## src/rtl/flash_port_arb.sv

```systemverilog
// Arbitrates the single-port flash between instruction fetch (IF) and data port (DP), routing in-order read data back by owner ID.
// Optional bus lock for DP is compiled in with `define FLASH_ARB_LOCK_EN.
module flash_port_arb #(
    parameter int ADDR_W     = 32,
    parameter int DATA_W     = 32,
    parameter int MAX_OUTS   = 4,
    parameter int STARVE_MAX = 8
) (
    input  logic                  cpu_clk,
    input  logic                  cpu_rst,
    input  logic                  if_req,
    input  logic [ADDR_W-1:0]     if_addr,
    output logic                  if_ready,
    output logic                  if_rvalid,
    output logic [DATA_W-1:0]     if_rdata,
    input  logic                  dp_req,
    input  logic                  dp_we,
    input  logic [ADDR_W-1:0]     dp_addr,
    input  logic [DATA_W-1:0]     dp_wdata,
    input  logic [DATA_W/8-1:0]   dp_be,
    input  logic                  dp_lock,
    output logic                  dp_ready,
    output logic                  dp_rvalid,
    output logic [DATA_W-1:0]     dp_rdata,
    output logic                  mem_req,
    output logic                  mem_we,
    output logic [ADDR_W-1:0]     mem_addr,
    output logic [DATA_W-1:0]     mem_wdata,
    output logic [DATA_W/8-1:0]   mem_be,
    input  logic                  mem_ready,
    input  logic                  mem_rvalid,
    input  logic [DATA_W-1:0]     mem_rdata,
    output logic                  arb_err
);
    localparam int PTR_W = $clog2(MAX_OUTS);
    localparam int CNT_W = PTR_W + 1;
    localparam int SC_W  = $clog2(STARVE_MAX + 1);

    logic [MAX_OUTS-1:0] own_q, own_d;
    logic [PTR_W-1:0]    wr_ptr_q, wr_ptr_d, rd_ptr_q, rd_ptr_d;
    logic [CNT_W-1:0]    cnt_q, cnt_d;
    logic [SC_W-1:0]     starve_q, starve_d;
    logic                err_q, err_d;
    logic                lock_blk;

    logic full, empty, starved, if_win, win_req, win_rd, stall;
    logic mem_go, accept, push, pop, head;

`ifdef FLASH_ARB_LOCK_EN
    logic lock_q, lock_d;
    assign lock_blk = lock_q;
`else
    logic unused_lock;
    assign unused_lock = dp_lock;
    assign lock_blk    = 1'b0;
`endif

    always_comb begin
        full    = (cnt_q == CNT_W'(MAX_OUTS));
        empty   = (cnt_q == '0);
        starved = (starve_q == SC_W'(STARVE_MAX));
        if_win  = if_req & (~dp_req | starved) & ~lock_blk;
        win_req = if_win | dp_req;
        win_rd  = if_win | ~dp_we;
        stall   = full & win_rd;
        mem_go  = win_req & ~stall & ~cpu_rst;
        accept  = mem_go & mem_ready;
        push    = accept & win_rd;
        pop     = mem_rvalid & ~empty & ~cpu_rst;
        head    = own_q[rd_ptr_q];
    end

    // Request side: all outputs forced low while reset is asserted
    assign mem_req   = mem_go;
    assign mem_we    = ~cpu_rst & ~if_win & dp_we;
    assign mem_addr  = cpu_rst ? '0 : (if_win ? if_addr : dp_addr);
    assign mem_wdata = (cpu_rst | if_win) ? '0 : dp_wdata;
    assign mem_be    = (cpu_rst | if_win) ? '0 : dp_be;
    assign if_ready  = accept & if_win;
    assign dp_ready  = accept & ~if_win;

    // Response side: in-order data steered by the owner at the FIFO head
    assign if_rvalid = pop & ~head;
    assign dp_rvalid = pop & head;
    assign if_rdata  = (pop & ~head) ? mem_rdata : '0;
    assign dp_rdata  = (pop & head) ? mem_rdata : '0;
    assign arb_err   = err_q & ~cpu_rst;

    always_comb begin
        own_d    = own_q;
        wr_ptr_d = wr_ptr_q;
        rd_ptr_d = rd_ptr_q;
        cnt_d    = cnt_q + CNT_W'(push) - CNT_W'(pop);
        starve_d = starve_q;
        err_d    = err_q | (mem_rvalid & empty);
        if (push) begin
            own_d[wr_ptr_q] = ~if_win;
            wr_ptr_d        = wr_ptr_q + 1'b1;
        end
        if (pop) begin
            rd_ptr_d = rd_ptr_q + 1'b1;
        end
        if (!lock_blk) begin
            if (!if_req || if_ready) begin
                starve_d = '0;
            end else if (dp_ready && !starved) begin
                starve_d = starve_q + 1'b1;
            end
        end
    end

`ifdef FLASH_ARB_LOCK_EN
    always_comb begin
        lock_d = lock_q;
        if (dp_ready) begin
            lock_d = dp_lock;
        end
    end

    always_ff @(posedge cpu_clk) begin
        if (cpu_rst) begin
            lock_q <= 1'b0;
        end else begin
            lock_q <= lock_d;
        end
    end
`endif

    always_ff @(posedge cpu_clk) begin
        if (cpu_rst) begin
            wr_ptr_q <= '0;
            rd_ptr_q <= '0;
            cnt_q    <= '0;
            starve_q <= '0;
            err_q    <= 1'b0;
        end else begin
            wr_ptr_q <= wr_ptr_d;
            rd_ptr_q <= rd_ptr_d;
            cnt_q    <= cnt_d;
            starve_q <= starve_d;
            err_q    <= err_d;
        end
    end

    // Owner IDs are only read when the count says they are valid
    always_ff @(posedge cpu_clk) begin
        own_q <= own_d;
    end
endmodule

```

## config.mk

```make
export PLATFORM = asap7
export DESIGN_NAME = flash_port_arb
export DESIGN_NICKNAME = d
export VERILOG_FILES = /design/src/rtl/flash_port_arb.sv
export SDC_FILE = /design/constraint.sdc
export NUM_CORES = 1
export LEC_CHECK = 0
export ABC_CLOCK_PERIOD_IN_PS = 560
export BUFFER_PORTS_ARGS = -buffer_cell BUFx2_ASAP7_75t_R
export CORE_MARGIN = 1
export CORE_UTILIZATION = 31
export CORNER = WC
export CTS_CLUSTER_SIZE = 25
export DETAILED_ROUTE_END_ITERATION = 8
export PLACE_DENSITY = 0.71
export SETUP_SLACK_MARGIN = 30.0
export SLEW_MARGIN = 10
export SYNTH_ARGS = -nofsm -noshare
export SYNTH_HDL_FRONTEND = slang
export SYNTH_SLANG_ARGS = --single-unit
export TNS_END_PERCENT = 50
```

## constraint.sdc

```tcl
# times in ps, capacitances in fF
create_clock -name cpu_clk -period 560 [get_ports cpu_clk]
set_input_delay 28 -clock cpu_clk [delete_from_list [all_inputs] [get_ports cpu_clk]]
set_output_delay 28 -clock cpu_clk [all_outputs]
set_load 5 [all_outputs]
```

## asap7_excerpts/config.mk

```make
# Excerpt of asap7/config.mk
# The design's config.mk overrides what is set with ?=.
export DONT_USE_CELLS          = *x1p*_ASAP7* *xp*_ASAP7*
export DONT_USE_CELLS          += SDF* ICG*
export IO_PLACER_H             ?= M4
export IO_PLACER_V             ?= M5
export MIN_ROUTING_LAYER       ?= M2
export MIN_CLK_ROUTING_LAYER   ?= M4
export MAX_ROUTING_LAYER       ?= M7
```

## asap7_excerpts/tech.lef

```lef
# Excerpt of asap7/lef/asap7_tech_1x_201209.lef
LAYER M2
  TYPE ROUTING ;
  DIRECTION HORIZONTAL ;
  WIDTH 0.018 ;
  PITCH 0.045 0.036 ;
END M2
LAYER M3
  TYPE ROUTING ;
  DIRECTION VERTICAL ;
  PITCH 0.036 ;
  WIDTH 0.018 ;
END M3
LAYER M4
  TYPE ROUTING ;
  DIRECTION HORIZONTAL ;
  PITCH 0.048 ;
  WIDTH 0.024 ;
END M4
LAYER M5
  TYPE ROUTING ;
  DIRECTION VERTICAL ;
  PITCH 0.048 ;
  WIDTH 0.024 ;
END M5
LAYER M6
  TYPE ROUTING ;
  DIRECTION HORIZONTAL ;
  PITCH 0.064 ;
  WIDTH 0.032 ;
END M6
LAYER M7
  TYPE ROUTING ;
  DIRECTION VERTICAL ;
  PITCH 0.064 ;
  WIDTH 0.032 ;
  TYPE ROUTING ;
  DIRECTION VERTICAL ;
END M7
# Excerpt of asap7/lef/asap7sc7p5t_28_R_1x_220121a.lef
SITE asap7sc7p5t
  CLASS CORE ;
  SIZE 0.054 BY 0.270 ;
END asap7sc7p5t
```

## asap7_excerpts/setRC.tcl

```tcl
# Excerpt of asap7/setRC.tcl
# kohm/um and fF/um, for estimates until the routed wires are extracted.
set_layer_rc -layer M2 -resistance 4.62311E-02 -capacitance 1.84542E-01
set_layer_rc -layer M3 -resistance 3.63251E-02 -capacitance 1.53955E-01
set_layer_rc -layer M4 -resistance 2.03083E-02 -capacitance 1.89434E-01
set_layer_rc -layer M5 -resistance 1.93005E-02 -capacitance 1.71593E-01
set_layer_rc -layer M6 -resistance 1.18619E-02 -capacitance 1.76146E-01
set_layer_rc -layer M7 -resistance 1.25311E-02 -capacitance 1.47030E-01
set_wire_rc -signal -resistance 3.23151E-02 -capacitance 1.73323E-01
set_wire_rc -clock -resistance 5.13971E-02 -capacitance 1.44549E-01
```

## asap7_excerpts/cells.lib

```liberty
/* Parts of the Liberty data used for synthesis and timing (excerpt, values as in the source). It
   holds, for a selection of cell families, the type with the most total area after synthesis of run
   1. Some cells of the worst setup path after layout of run 1 are included. Some of that path's
   arcs have their delay table, in full. Units and nominal conditions, the same in each file, are
   given once. Other cells, attributes and tables are omitted. */
/* asap7/lib/NLDM/asap7sc7p5t_INVBUF_RVT_SS_nldm_220122.lib.gz */
library (asap7sc7p5t_INVBUF_RVT_SS_nldm_211120) {
  delay_model : table_lookup;
  capacitive_load_unit (1,ff);
  leakage_power_unit : "1pW";
  time_unit : "1ps";
  voltage_unit : "1V";
  nom_temperature : 100;
  nom_voltage : 0.63;
  operating_conditions (PVT_0P63V_100C) {
    process : 1;
    temperature : 100;
    voltage : 0.63;
  }
  lu_table_template (delay_template_7x7_x1) {
    variable_1 : input_net_transition;
    variable_2 : total_output_net_capacitance;
  }
  cell (BUFx2_ASAP7_75t_R) {
    area : 0.0729;
    pin (Y) {
      direction : output;
      function : "A";
      timing () {
        related_pin : "A";
        timing_sense : positive_unate;
        timing_type : combinational;
        cell_fall (delay_template_7x7_x1) {
          index_1 ("5, 10, 20, 40, 80, 160, 320");
          index_2 ("1.44, 2.88, 5.76, 11.52, 23.04, 46.08, 92.16");
          values ( \
            "27.6902, 32.3373, 40.2369, 54.6986, 82.7959, 138.678, 250.223", \
            "29.3422, 33.9744, 41.8852, 56.3616, 84.4575, 140.361, 251.908", \
            "32.9584, 37.607, 45.5072, 60.0092, 88.1342, 144.035, 255.588", \
            "39.9892, 44.6455, 52.5143, 66.8659, 94.9252, 150.788, 262.339", \
            "51.0861, 56.051, 64.2226, 78.8034, 106.827, 162.144, 273.686", \
            "65.5947, 71.0918, 79.6918, 94.6481, 122.853, 178.479, 288.892", \
            "84.2326, 90.3932, 99.7744, 115.247, 143.56, 199.475, 310.949" \
          );
        }
      }
    }
    pin (A) {
      direction : input;
      capacitance : 0.5065;
      rise_capacitance : 0.5065;
      fall_capacitance : 0.506375;
    }
  }
}
/* asap7/lib/NLDM/asap7sc7p5t_OA_RVT_SS_nldm_211120.lib.gz */
library (asap7sc7p5t_OA_RVT_SS_nldm_211120) {
  lu_table_template (delay_template_7x7_x1) {
    variable_1 : input_net_transition;
    variable_2 : total_output_net_capacitance;
  }
  cell (OA21x2_ASAP7_75t_R) {
    area : 0.10206;
    leakage_power () {
      value : 2495.68;
    }
    pin (Y) {
      direction : output;
      function : "(A1 * B) + (A2 * B)";
      timing () {
        related_pin : "A2";
        timing_sense : positive_unate;
        timing_type : combinational;
        cell_fall (delay_template_7x7_x1) {
          index_1 ("5, 10, 20, 40, 80, 160, 320");
          index_2 ("1.44, 2.88, 5.76, 11.52, 23.04, 46.08, 92.16");
          values ( \
            "36.3542, 41.6425, 50.3107, 65.4492, 93.8916, 149.887, 261.491", \
            "37.5115, 42.8057, 51.4947, 66.6282, 95.089, 151.069, 262.691", \
            "40.2472, 45.5464, 54.2292, 69.3836, 97.8438, 153.856, 265.462", \
            "46.4492, 51.7218, 60.1648, 75.3019, 103.77, 159.76, 271.35", \
            "56.8295, 62.3002, 71.2346, 86.4536, 114.849, 170.728, 282.341", \
            "70.5312, 76.339, 85.5369, 101.148, 129.934, 185.633, 297.183", \
            "88.6394, 95.0506, 104.884, 120.912, 149.792, 206.081, 318.103" \
          );
        }
      }
    }
    pin (A1) {
      direction : input;
      capacitance : 0.513005;
      rise_capacitance : 0.508331;
      fall_capacitance : 0.513005;
    }
    pin (A2) {
      direction : input;
      capacitance : 0.542924;
      rise_capacitance : 0.542924;
      fall_capacitance : 0.542145;
    }
    pin (B) {
      direction : input;
      capacitance : 0.531608;
      rise_capacitance : 0.531608;
      fall_capacitance : 0.525547;
    }
  }
}
/* asap7/lib/NLDM/asap7sc7p5t_SEQ_RVT_SS_nldm_220123.lib */
library (asap7sc7p5t_SEQ_RVT_SS_nldm_220123) {
  cell (DFFHQNx1_ASAP7_75t_R) {
    area : 0.2916;
    leakage_power () {
      value : 3148.24;
    }
    pin (QN) {
      direction : output;
      function : "IQN";
    }
    pin (CLK) {
      direction : input;
      capacitance : 0.446638;
      rise_capacitance : 0.446567;
      fall_capacitance : 0.446638;
    }
    pin (D) {
      direction : input;
      capacitance : 0.524726;
      rise_capacitance : 0.524726;
      fall_capacitance : 0.518657;
    }
    ff (IQN,IQNN) {
      clocked_on : "CLK";
      next_state : "!D";
    }
  }
}
/* asap7/lib/NLDM/asap7sc7p5t_SIMPLE_RVT_SS_nldm_211120.lib.gz */
library (asap7sc7p5t_SIMPLE_RVT_SS_nldm_211120) {
  lu_table_template (delay_template_7x7_x1) {
    variable_1 : input_net_transition;
    variable_2 : total_output_net_capacitance;
  }
  cell (AND2x2_ASAP7_75t_R) {
    area : 0.08748;
    leakage_power () {
      value : 2258.46;
    }
    pin (Y) {
      direction : output;
      function : "(A * B)";
      timing () {
        related_pin : "B";
        timing_sense : positive_unate;
        timing_type : combinational;
        cell_fall (delay_template_7x7_x1) {
          index_1 ("5, 10, 20, 40, 80, 160, 320");
          index_2 ("1.44, 2.88, 5.76, 11.52, 23.04, 46.08, 92.16");
          values ( \
            "28.4799, 33.1928, 41.1152, 55.6228, 83.7529, 139.663, 251.243", \
            "30.1334, 34.8366, 42.7967, 57.3146, 85.4659, 141.352, 252.937", \
            "33.7086, 38.4094, 46.3877, 60.9097, 89.1309, 145.002, 256.54", \
            "40.9098, 45.5245, 53.4123, 67.8477, 96.0312, 151.862, 263.44", \
            "52.0512, 57.0897, 65.2995, 79.9126, 107.983, 163.351, 274.894", \
            "67.3305, 72.7524, 81.4372, 96.4364, 124.595, 180.207, 290.629", \
            "87.5312, 93.6967, 103.125, 118.586, 147.11, 203.057, 314.595" \
          );
        }
      }
    }
    pin (A) {
      direction : input;
      capacitance : 0.447496;
      rise_capacitance : 0.447496;
      fall_capacitance : 0.437154;
    }
    pin (B) {
      direction : input;
      capacitance : 0.490388;
      rise_capacitance : 0.489888;
      fall_capacitance : 0.490388;
    }
  }
}
```

* Yosys cells after proc, flatten, opt, wreduce, memory -nomap -nowiden *
Index checks and enable logic that the tools add are counted.

storage, ports and cells
  input port bits = 140
  output and inout bits = 139
  register bits = 16

cells by class
  add/sub/neg operators = 5
  $lt $le $gt $ge = 3
  muxes and demuxes = 11
  equal/unequal tests = 2
  bitwise gates (word level) = 28
  reduce and logical (&&, ||, !) cells = 7

operator list
  operator                                                    number
  two-way mux 32 bit                                          5
  AND 1 bit                                                   16
  NOT 1 bit                                                   7
  less-than comparator 2 x 3 -> 1 bit, second input constant  2
  OR 1 bit                                                    5
  adder 2 x 1 -> 2 bit, second input constant                 2
  adder 4 x 1 -> 4 bit, second input constant                 1
  bitwise mux 4 bit                                           1
  == test 4 bit, second input constant                        1
  two-way mux 4 bit                                           1
  adder 3 x 1 -> 3 bit                                        1
  == test 3 bit, second input constant                        1
  zero test 3 bit                                             1
  subtractor 3 x 1 -> 3 bit                                   1
  binary-select mux 1 bit (select 2 bit)                      1
  demux 1 bit (select 2 bit)                                  1
  >= comparator 2 x 1 -> 1 bit, second input constant         1
  logical AND 1 bit                                           2
  zero test 1 bit                                             2
  two-way mux 1 bit                                           2
  OR reduction 2 bit                                          1
  logical OR 1 bit                                            1

* Logic depth before layout (Yosys ltp) *
Gate-level depths: netlist of run 1.

  depth in word-level cells = 12
  depth in mapped cells = 11
  gate-level depth less buffers = 9

* Least setup slack after synthesis of run 1 *
Ideal clock, no wire load.

  path type = register -> register
  start = register starve_q[3]
  end = register cnt_q[2]
  slack = 23.2 ps
  clock period less this slack = 536.8 ps
  data arrival time = 508.7 ps
  cell stages (with the launch flop) = 12
  cells stage by stage = DFFHQNx1 -> INVx1 -> AND5x1 -> OA211x2 -> BUFx6f -> OR2x2 -> BUFx6f -> AOI21x1 -> FAx1 -> XNOR2x2 -> XNOR2x2 -> AND2x2

on the way
  word-level cells in the longest chain between the ends = 12

RTL lines
  what                           RTL line  RTL
  start: declaration             42        logic [SC_W-1:0] starve_q, starve_d;
  start signal: assignment       140       starve_q <= starve_d;
  == test 4 bit (*)              61        starved = (starve_q == SC_W'(STARVE_MAX));
  OR 1 bit (*)                   62        if_win = if_req & (~dp_req | starved) & ~lock_blk;
  AND 1 bit (*)                  62
  OR 1 bit                       64        win_rd = if_win | ~dp_we;
  AND 1 bit                      65        stall = full & win_rd;
  NOT 1 bit                      66        mem_go = win_req & ~stall & ~cpu_rst;
  AND 1 bit (2 in a row)         66
  AND 1 bit                      67        accept = mem_go & mem_ready;
  AND 1 bit (*)                  68        push = accept & win_rd;
  adder 3 x 1 -> 3 bit (*)       93        cnt_d = cnt_q + CNT_W'(push) - CNT_W'(pop);
  subtractor 3 x 1 -> 3 bit (*)  93
  end signal: assignment         139       cnt_q <= cnt_d;
  end: declaration               41        logic [CNT_W-1:0] cnt_q, cnt_d;

Mark *: on every way between the ends. The rest lies on a longest branch, timed or not.
A chain may end at the register's enable or synchronous reset.

* Worst setup path in the final report of run 1 *
  start = register starve_q[3]
  end = output mem_addr[27]

on the way
  word-level cells in the longest chain between the ends = 5

RTL lines
  what                             RTL line  RTL
  == test 4 bit                    61
  OR 1 bit                         62
  AND 1 bit                        62
  two-way mux 32 bit (2 in a row)  76        assign mem_addr = cpu_rst ? '0 : (if_win ? if_addr : dp_addr);
  end: declaration                 27        output logic [ADDR_W-1:0] mem_addr,

No other way between the ends.

* The excerpt's cells in the synthesized netlist of run 1 *
cells by type
  cell type                      number  area (µm²)
  AND2x2                         135     11.810
  DFFHQNx1                       16      4.666
  OA21x2                         39      3.980
  BUFx2                          22      1.604
  types not in the excerpt (24)  121     11.489
  all cells                      333     33.549

* Cell delays on the worst setup path of the routed design of run 1 *
Loads are pin plus wire capacitance. Wire resistance can move a delay away from a plain table lookup.

launch
  path type = register -> output
  launch clock arrival = 65.7 ps

arc by arc
  cell type  arc      edge in and out  wire delay to the input (ps)  input transition (ps)  fanout  load capacitance (fF)  arc delay (ps)  output arrival (ps)
  DFFHQNx1   CLK->QN  rise->fall       0.0                           46.5                   2       1.30                   89.5            155.2
  INVx1      A->Y     fall->rise       0.1                           38.0                   2       1.63                   27.4            182.7
  AND5x2     B->Y     rise->rise       0.2                           33.1                   5       3.91                   67.2            250.1
  NOR2x1     A->Y     rise->fall       0.2                           43.3                   2       1.71                   30.6            280.9
  BUFx6f     A->Y     fall->fall       0.1                           30.7                   56      34.36                  49.8            330.8
  AND2x2     B->Y     fall->fall       20.8                          96.3                   1       0.77                   52.8            404.4
  OA21x2     A2->Y    fall->fall       0.1                           15.4                   1       1.05                   37.5            442.0
  BUFx2      A->Y     fall->fall       0.2                           17.7                   1       5.21                   42.9            485.1

end of the path
  data arrival time = 485.6 ps
  data required time = 532.0 ps
  slack = 46.4 ps

==> impl_metrics.tcl, run 1 <==
set metrics [dict create \
    maximum_number_of_pins_on_one_net_before_global_route_repair 78 \
    antenna-diode-count 0 \
    die_area_um2 154 \
    dr.first_iter.drc_count 70 \
    io_buffers 277 \
    setup_viol 0 \
    floorplan.initialDensity 0.315 \
    wl_m2_um 398 \
    areaGrowthSynthToFinish_pct 65.1 \
    cts_tree "built" \
    most-common-layout-cells "291 x BUFx2, 135 x AND2x2, 44 x AND3x1" \
    mostFrequentLayoutCell "BUFx2" \
    routed_wirelength_um 1200 \
    synth-seq-cells 16 \
    clk_buf_depth 2 \
    share_of_the_clock_period_used_by_the_worst_path 0.917 \
    netlist-cell-type-count 28 \
    synth_nets 474 \
    timing.final.ws_setup_ps 46.4 \
    max_stage_delay_ps 90 \
    yosysTopAreaCellShare 0.352 \
    layout.core_utilization 0.521 \
    report.final.hold_viol_count 0 \
    setup.worst_path.end_class "primary output" \
    drt-pass1-iter-count 2 \
    crit_type "reg -> out" \
    detail-route-antenna-nets 0 \
    synth_seq_area_share 0.139 \
    achievable-frequency_mhz 1950 \
    max_cap_viol_count 0 \
    final-max-slew-violation-count 0 \
    worst_ep_arrival_time_ps 486 \
    detailroute.via_count 3996 \
    die_h_um 12.4 \
    first_global_vias 3860 \
    clk_transition_reported_paths_ps 47 \
    cts-root-buf "BUFx2" \
    crit_slowest_cell "DFFHQNx1" \
    grt_overflow_total 0 \
    path_max_fanout 56 \
    worst_skew_pair.late_latency_ps 66 \
    synth.cell_area_um2 33.5 \
    post-place-ws_ps 40.0 \
    period_minus_slack_ps 514 \
    route.m4.wl_um 149 \
    timing_worst_slew_pin_value_ps 191 \
    avgSynthCellArea_um2 0.101 \
    worstPathBufferInverterCount 3 \
    netlist_top_cells_area "AND2x2 35%, DFFHQNx1 14%, OA21x2 12%, AND3x1 11%, BUFx2 4.8%" \
    detail_route.vias_per_cell 5.93 \
    cp.required_ps 532 \
    peakVddDrop_mv 1.30 \
    grt_pass1_wl_um 1760 \
    wl_per_cell_um 1.78 \
    h_tree_level_count 1 \
    hold_class "in -> reg" \
    floorplan.die.width_um 12.4 \
    cp_cell_sequence "INVx1 -> AND5x2 -> NOR2x1 -> BUFx6f -> AND2x2 -> OA21x2 -> BUFx2" \
    static-leakage-power_nw 911 \
    io-pin-count 279 \
    clock_sinks 16 \
    rows 38 \
    globalRouteTotalUtil 0.0857 \
    routed-wl-m3_um 496 \
    netlist.top_cell.by_area "AND2x2" \
    design.final.nets 740 \
    hpwl_um 1010 \
    fin_tns_setup_ps 0 \
    core-area_um2 106 \
    finClkSkew_ps 5.36 \
    fillers 591 \
    drcViolationCount 0 \
    critical-path-top-delay-family "simple AND/OR/NAND/NOR gates" \
    max_slew_margin 0.403 \
    cts_buffer_count 3 \
    layout-drive-gt1-share 0.821 \
    synthesis.instances 333 \
    finalHoldWorstSlack_ps 11.9 \
    result_of_the_run "finished, final reports clean" \
    p_per_area_mw_per_mm2 3460 \
    routabilityCongestion 0.609 \
    grt_setup_unrepaired "no" \
    ys_warnings 1 \
    critical_path_launch_point_type "flip-flop" \
]
==> synthesized netlist by cell type <==
master and number:
OR5x1 1, OR2x2 3, NOR3x1 2, INVx3 1
NOR2x2 1, OAI21x1 4, INVx1 14, BUFx3 8
NOR2x1 6, BUFx6f 2, AOI21x1 3, OA21x2 39
OR4x1 3, AND3x1 44, AOI22x1 1, AND4x1 1
BUFx2 22, DFFHQNx1 16, XNOR2x2 5, OR3x1 4
NAND3x1 1, OA211x2 7, AND2x2 135, NAND2x1 6
AO21x1 1, XOR2x2 1, AND5x1 1, FAx1 1
==> sequential cells by signal, summed over array words and instances, names as in the netlist <==
register / cells
cnt_q: 3
err_q: 1
own_q: 4
rd_ptr_q: 2
starve_q: 4
wr_ptr_q: 2
==> worst reg2reg max path: stages (launching register included) <==
cell      delay, ps
DFFHQNx1         90
INVx1            28
AND5x2           67
OA211x2          58
OR2x2            43
AOI21x1          23
FAx1             41
XNOR2x2          65
XNOR2x2          43
AND2x2           27
==> power breakdown <==
| part | switching [mW] | leakage [nW] | internal, mW | total [mW] |
|---|---|---|---|---|
| logic | 0.0712 | 863 | 0.0644 | 0.136 |
| registers | 0.00376 | 42.8 | 0.0358 | 0.0396 |
| clock network | 0.00898 | 4.71 | 0.00683 | 0.0158 |
==> layout make-up <==
| cell class | instances | area, um2 | share of cell area |
|---|---|---|---|
| Timing Repair Buffer | 293 | 21.6 | 0.391 |
| Clock buffer | 4 | 0.335 | 0.00605 |
| Inverter | 15 | 0.685 | 0.0124 |
| Sequential cell | 16 | 4.67 | 0.0842 |
| Tap cell | 76 | 2.22 | 0.0400 |
| Multi-Input combinational cell | 270 | 25.9 | 0.467 |
==> final timing paths <==
kind | start | to | slack [ps] | cells after the start
worst max-delay path | starve_q[3] | mem_addr[27] | 46 | 7
worst min-delay path | cpu_rst | cnt_q[1] | 12 | 3
worst max register to register | starve_q[3] | cnt_q[2] | 59 | 9
worst min register to register | own_q[0] | own_q[0] | 84 | 1
==> logic make-up after synthesis <==
kind of cell | after synthesis | synth area share
AOI/OAI and AO/OA | 55 | 0.174
DFF | 16 | 0.139
buffers and inverters | 47 | 0.0978
and+or+nand+nor | 208 | 0.554
xor gates and xnor gates | 6 | 0.0287
adders and majority gates | 1 | 0.00608
==> timing repair <==
item	in CTS	in global routing
setup buffers	2	4
hold buffers	2	0
endpoints found under the hold margin	2	0
gates resized for setup	1	8
endpoints found under the setup margin	83	92
cloned	0	1
==> metrics by stage <==
step	instances	total power [mW]	cell area, um2
2_1_floorplan	333	0.138	33.7
3_3_place_gp	661	0.172	54.2
3_5_place_dp	661	0.173	54.2
4_1_cts	669	0.190	54.9
5_1_grt	674	0.199	55.4
6_report	674	0.192	55.4
==> per-layer routing <==
layer | global-route usage | vias up | share of wire
M1 | - | 1607 | -
M2 | 0.179 | 1848 | 0.33
M3 | 0.160 | 352 | 0.41
M4 | 0.0421 | 189 | 0.12
M5 | 0.0422 | 0 | 0.13
M6 | 0 | 0 | 0
M7 | 0 | - | 0
Note: power is estimated with default switching activity, not from simulation.
==> inputs of run 2 (changes only) <==
--- a/config.mk
+++ b/config.mk
@@ -7,6 +7,7 @@
 export LEC_CHECK = 0
 export ABC_CLOCK_PERIOD_IN_PS = 560
 export BUFFER_PORTS_ARGS = -buffer_cell BUFx2_ASAP7_75t_R
+export CORE_ASPECT_RATIO = 0.75
 export CORE_MARGIN = 1
 export CORE_UTILIZATION = 31
 export CORNER = WC
==> run 2 against run 1 <==
Combinational power is essentially flat. Final area increased by 0.66%. Non-clock buffer count up 3. Fmax up 0.38%. Critical path type unchanged. Core utilization is 0.36 points higher. Global-route usage about the same. Flip-flop and latch count stayed put. Largest power group unchanged. Worst hold slack worse by 4.3 ps. Wire length is the same. Sequential power increased by 1%. Cell count down 1.0%. Highest routed layer unchanged. Worst setup slack improved by 2.0 ps.
==> impl_metrics.tcl, run 2 (synthesized netlist as in run 1, its figures left out) <==
set metrics [dict create \
    cp_cell_sequence "AND3x1 -> OR3x1 -> BUFx3 -> NOR2x1 -> BUFx4f -> AND2x2 -> BUFx2" \
    wl_m2_um 388 \
    timing_worst_slew_pin_value_ps 118 \
    detailroute.via_count 4011 \
    cp.required_ps 532 \
    clk_transition_reported_paths_ps 31 \
    drt-pass1-iter-count 4 \
    design.final.nets 743 \
    io-pin-count 279 \
    peakVddDrop_mv 1.45 \
    p_per_area_mw_per_mm2 3490 \
    share_of_the_clock_period_used_by_the_worst_path 0.914 \
    routed-wl-m3_um 497 \
    final-max-slew-violation-count 0 \
    io_buffers 277 \
    areaGrowthSynthToFinish_pct 66.2 \
    floorplan.die.width_um 14.0 \
    numPlacedInstances 651 \
    achievable-frequency_mhz 1950 \
    crit_slowest_cell "DFFHQNx1" \
    critPathCapture "dp_rdata[22]" \
    detail_route.vias_per_cell 6.01 \
    max_cap_viol_count 0 \
    routabilityCongestion 0.594 \
    clk_buf_depth 2 \
    grt_pass1_wl_um 1780 \
    result_of_the_run "finished, final reports clean" \
    antenna-diode-count 0 \
    static-leakage-power_nw 922 \
    max_stage_delay_ps 93 \
    layout-drive-gt1-share 0.820 \
    detail-route-antenna-nets 0 \
    die_h_um 11.0 \
    core-area_um2 106 \
    worst_skew_pair.late_latency_ps 73 \
    period_minus_slack_ps 512 \
    finClkSkew_ps 3.59 \
    cts_buffer_count 3 \
    maximum_number_of_pins_on_one_net_before_global_route_repair 78 \
    grt_setup_unrepaired "no" \
    critical_path.reg2reg.startpoint "starve_q[3]" \
    mostFrequentLayoutCell "BUFx2" \
    wl_per_cell_um 1.80 \
    crit_type "reg -> out" \
    worst_ep_arrival_time_ps 484 \
    die_area_um2 154 \
    clock_sinks 16 \
    h_tree_level_count 1 \
    crit_start "cnt_q[2]" \
    route.m4.wl_um 164 \
    report.final.hold_viol_count 0 \
    max_slew_margin 0.632 \
    routed_wirelength_um 1200 \
    hold_class "in -> reg" \
    globalRouteTotalUtil 0.0861 \
    setup_viol 0 \
    worst_r2r_endpoint "cnt_q[2]" \
    reg.largest.list "own_q (4), starve_q (4), cnt_q (3)" \
    cts_tree "built" \
    fin_tns_setup_ps 0 \
    drcViolationCount 0 \
    most-common-layout-cells "289 x BUFx2, 135 x AND2x2, 44 x AND3x1" \
    final-instance-count-excl-fill 667 \
    hpwl_um 995 \
    setup.reg_to_reg.worst_slack_ps 80 \
    cts-root-buf "BUFx4" \
    first_global_vias 3822 \
    reg2reg_depth 9 \
    path_max_fanout 33 \
    floorplan.initialDensity 0.316 \
    rows 33 \
    setup.worst_path.end_class "primary output" \
    critical_path_launch_point_type "flip-flop" \
    grt_overflow_total 0 \
    dr.first_iter.drc_count 107 \
    top_layer_used "M5" \
]
-- run 2: cell types whose count changed in the layout (fill, tap and decap cells not counted) --
cell,delta
BUFx4,+3
BUFx16f,+2
BUFx2,-2
NOR2x2,-1
BUFx5,-1
BUFx6f,-1
NOR2x1,+1
BUFx3,+2
-- run 2: worst min-delay path by stage --
stage,slack [ps],endpoint,depth (start not counted),from
after floorplan,19,err_q,1,cpu_rst
after global routing,9,cnt_q[1],3,cpu_rst
after detailed placement,64,err_q,2,cpu_rst
after global placement,63,err_q,2,cpu_rst
final,8,cnt_q[1],3,cpu_rst
after CTS,9,cnt_q[1],3,cpu_rst
-- run 2: cell type report --
type | instances | area (um2)
Tap cell | 66 | 1.92
Timing Repair Buffer | 296 | 22.3
Fill cell | 583 | 50.6
Sequential cell | 16 | 4.67
Clock buffer | 4 | 0.423
Inverter | 15 | 0.685
Multi-Input combinational cell | 270 | 25.8
-- run 2: where the power goes --
part,total (mW),internal [mW],switching (mW)
logic,0.136,0.0643,0.0706
clock network,0.0190,0.0101,0.00887
registers,0.0401,0.0360,0.00410
total,0.195,0.110,0.0836
-- run 2: through the flow --
| step | instance area (um2) | power (mW) | setup WS [ps] | utilization | hold WS, ps |
|---|---|---|---|---|---|
| after floorplan | 33.7 | 0.138 | 35.1 | - | 19.3 |
| after global placement | 53.9 | 0.172 | 59.2 | 0.507 | 63.2 |
| after detailed placement | 53.9 | 0.173 | 54.2 | 0.507 | 63.8 |
| after CTS | 54.7 | 0.193 | 29.6 | 0.514 | 8.64 |
| after global routing | 55.8 | 0.201 | 32.6 | 0.524 | 9.40 |
| final | 55.8 | 0.195 | 48.3 | 0.524 | 7.57 |
-- run 2: routing by layer --
metal / GRT usage / vias up
M2: 0.170 / 1851
M4: 0.0497 / 193
M1: - / 1613
M5: 0.0531 / 0
M7: 0 / -
M6: 0 / 0
M3: 0.153 / 354
-- run 2: timing repair --
item                       CTS  global route
gates resized for setup      3             3
setup buffers                2             6
hold buffers                 2             0
hold endpoints to repair     2             0
setup endpoints to repair   98            96
-- run 2: worst max-delay path, delay by kind of cell (launching register included) --
family,cells,cell delay [ps]
flip-flops,1,93
AND/OR/NAND/NOR,4,167
buffers and inverters,3,142
==> inputs of run 3 (changes only) <==
--- a/config.mk
+++ b/config.mk
@@ -7,13 +7,15 @@
 export LEC_CHECK = 0
 export ABC_CLOCK_PERIOD_IN_PS = 560
 export BUFFER_PORTS_ARGS = -buffer_cell BUFx2_ASAP7_75t_R
+export CELL_PAD_IN_SITES_DETAIL_PLACEMENT = 1
+export CELL_PAD_IN_SITES_GLOBAL_PLACEMENT = 1
 export CORE_ASPECT_RATIO = 0.75
 export CORE_MARGIN = 1
-export CORE_UTILIZATION = 31
+export CORE_UTILIZATION = 24
 export CORNER = WC
 export CTS_CLUSTER_SIZE = 25
 export DETAILED_ROUTE_END_ITERATION = 8
-export PLACE_DENSITY = 0.71
+export PLACE_DENSITY_LB_ADDON = 0.1
 export SETUP_SLACK_MARGIN = 30.0
 export SLEW_MARGIN = 10
 export SYNTH_ARGS = -nofsm -noshare
==> run 3 against run 2 <==
Clock skew grew 0.99 ps. Critical path depth is the same. Final area shrank 0.99%. Critical endpoint is now mem_addr[15]. Largest power group unchanged.
==> impl_metrics.tcl, run 3 (synthesized netlist as in run 1, its figures left out) <==
set metrics [dict create \
    result_of_the_run "finished, final reports clean" \
    period_minus_slack_ps 517 \
    detail_route.vias_per_cell 5.87 \
    design.final.nets 738 \
    hold_class "in -> reg" \
    reg.largest.list "own_q (4), starve_q (4), cnt_q (3)" \
    finClkSkew_ps 4.58 \
    final-instance-count-excl-fill 670 \
    mostFrequentLayoutCell "BUFx2" \
    holdPathStages 3 \
    cts_buffer_count 3 \
    h_tree_level_count 1 \
    crit_start "starve_q[3]" \
    floorplan.die.width_um 15.7 \
    io-pin-count 279 \
    setup_viol 0 \
    worst_ep_arrival_time_ps 489 \
    peakVddDrop_mv 1.25 \
    drt-pass1-iter-count 3 \
    clock_sinks 16 \
    most-common-layout-cells "285 x BUFx2, 135 x AND2x2, 44 x AND3x1" \
    critical-path-top-delay-family "simple AND/OR/NAND/NOR gates" \
    report.final.hold_viol_count 0 \
    cts-root-buf "BUFx4" \
    grt_setup_unrepaired "no" \
    route.m4.wl_um 168 \
    p_per_area_mw_per_mm2 3530 \
    finish.instance_area_um2 55.2 \
    achievable-frequency_mhz 1930 \
    cts_tree "built" \
    clk_transition_reported_paths_ps 32 \
    die_area_um2 192 \
    worstPathBufferInverterCount 3 \
    crit_type "reg -> out" \
    path_max_fanout 49 \
    hpwl_um 1100 \
    rows 37 \
    fin_tns_setup_ps 0 \
    floorplan.initialDensity 0.247 \
    critical_path.reg2reg.startpoint "starve_q[3]" \
    cp_cell_sequence "INVx1 -> AND5x2 -> NOR2x1 -> BUFx6f -> AND2x2 -> OA21x2 -> BUFx2" \
    share_of_the_clock_period_used_by_the_worst_path 0.923 \
    worst_skew_pair.late_latency_ps 73 \
    dr.first_iter.drc_count 73 \
    layout.core_utilization 0.406 \
    worst_r2r_endpoint "cnt_q[2]" \
    clk_buf_depth 2 \
    cp.required_ps 532 \
    die_h_um 12.2 \
    static-leakage-power_nw 906 \
    setup.worst_path.end_class "primary output" \
    routabilityCongestion 0.563 \
    maximum_number_of_pins_on_one_net_before_global_route_repair 78 \
    routed_wirelength_um 1300 \
    routed-wl-m3_um 496 \
    numPlacedInstances 659 \
    fillers 1040 \
    final-max-slew-violation-count 0 \
    placement.cell_area_um2 54.1 \
    wl_m2_um 484 \
    max_stage_delay_ps 92 \
    max_slew_margin 0.418 \
    antenna-diode-count 0 \
    max_cap_viol_count 0 \
    logic_depth_of_the_worst_setup_path_including_buffers 7 \
    core-area_um2 136 \
    io_buffers 277 \
    wl_per_cell_um 1.94 \
    critPathCapture "mem_addr[15]" \
    areaGrowthSynthToFinish_pct 64.6 \
    layout-drive-gt1-share 0.819 \
    reg2reg_depth 9 \
    first_global_vias 3957 \
    grt_pass1_wl_um 1950 \
    timing_worst_slew_pin_value_ps 186 \
    detail-route-antenna-nets 0 \
    detailroute.via_count 3932 \
    setup.reg_to_reg.worst_slack_ps 66 \
    globalRouteTotalUtil 0.0769 \
    crit_slowest_cell "DFFHQNx1" \
    grt_overflow_total 0 \
    critical_path_launch_point_type "flip-flop" \
    drcViolationCount 0 \
]
[run 3: changes by cell type in the layout (fill, tap and decap cells not counted)]
cell / previous run / this run
BUFx2: 289 / 285
BUFx5: 1 / 3
BUFx16f: 2 / 0
BUFx3: 2 / 1
[run 3: final cells by class]
| type | instances | area (um2) | share of cell area |
|---|---|---|---|
| timing repair buffer | 291 | 21.5 | 0.389 |
| sequential | 16 | 4.67 | 0.0845 |
| clock buffer | 4 | 0.423 | 0.00766 |
| multi-input combinational | 270 | 25.8 | 0.467 |
| tap | 74 | 2.16 | 0.0391 |
| inverter | 15 | 0.685 | 0.0124 |
[run 3: through the flow]
step	hold WS (ps)	setup slack, ps	power [mW]
final	8.65	42.9	0.195
after global routing	9.30	30.5	0.203
after CTS	9.59	29.0	0.195
after detailed placement	64.8	53.0	0.174
after global placement	64.3	58.0	0.173
after floorplan	19.3	35.1	0.138
[run 3: how the worst min path moves through the flow]
stage	start	end	slack, ps
CTS	cpu_rst	cnt_q[1]	10
detailed placement	cpu_rst	err_q	65
global placement	cpu_rst	err_q	64
floorplan	cpu_rst	err_q	19
global route	cpu_rst	cnt_q[1]	9
finish	cpu_rst	cnt_q[1]	9
[run 3: tightest hold or removal path: cells and delay by family]
kind	cells	cell delay [ps]
buf+inv	2	54
simple gates	1	21
[run 3: repair_timing]
| item | CTS | global route |
|---|---|---|
| gates resized for setup | 6 | 5 |
| hold buffers | 2 | 0 |
| setup buffers | 2 | 3 |
| cloned | 0 | 0 |
| endpoints found under the hold margin | 2 | 0 |
| endpoints found under the setup margin | 98 | 96 |
[run 3: layer usage]
| metal | part of all wire | global-route usage | vias up |
|---|---|---|---|
| M1 | - | - | 1603 |
| M2 | 0.37 | 0.162 | 1874 |
| M3 | 0.38 | 0.133 | 311 |
| M4 | 0.13 | 0.0436 | 144 |
| M5 | 0.11 | 0.0428 | 0 |
| M6 | 0 | 0 | 0 |
| M7 | 0 | 0 | - |
[run 3: where the power goes]
part	switching, mW	total (mW)	leakage (nW)	internal, mW
Clock	0.00891	0.0190	6.84	0.0101
Sequential	0.00413	0.0401	42.8	0.0359
Combinational	0.0705	0.136	856	0.0644
Total	0.0836	0.195	906	0.110
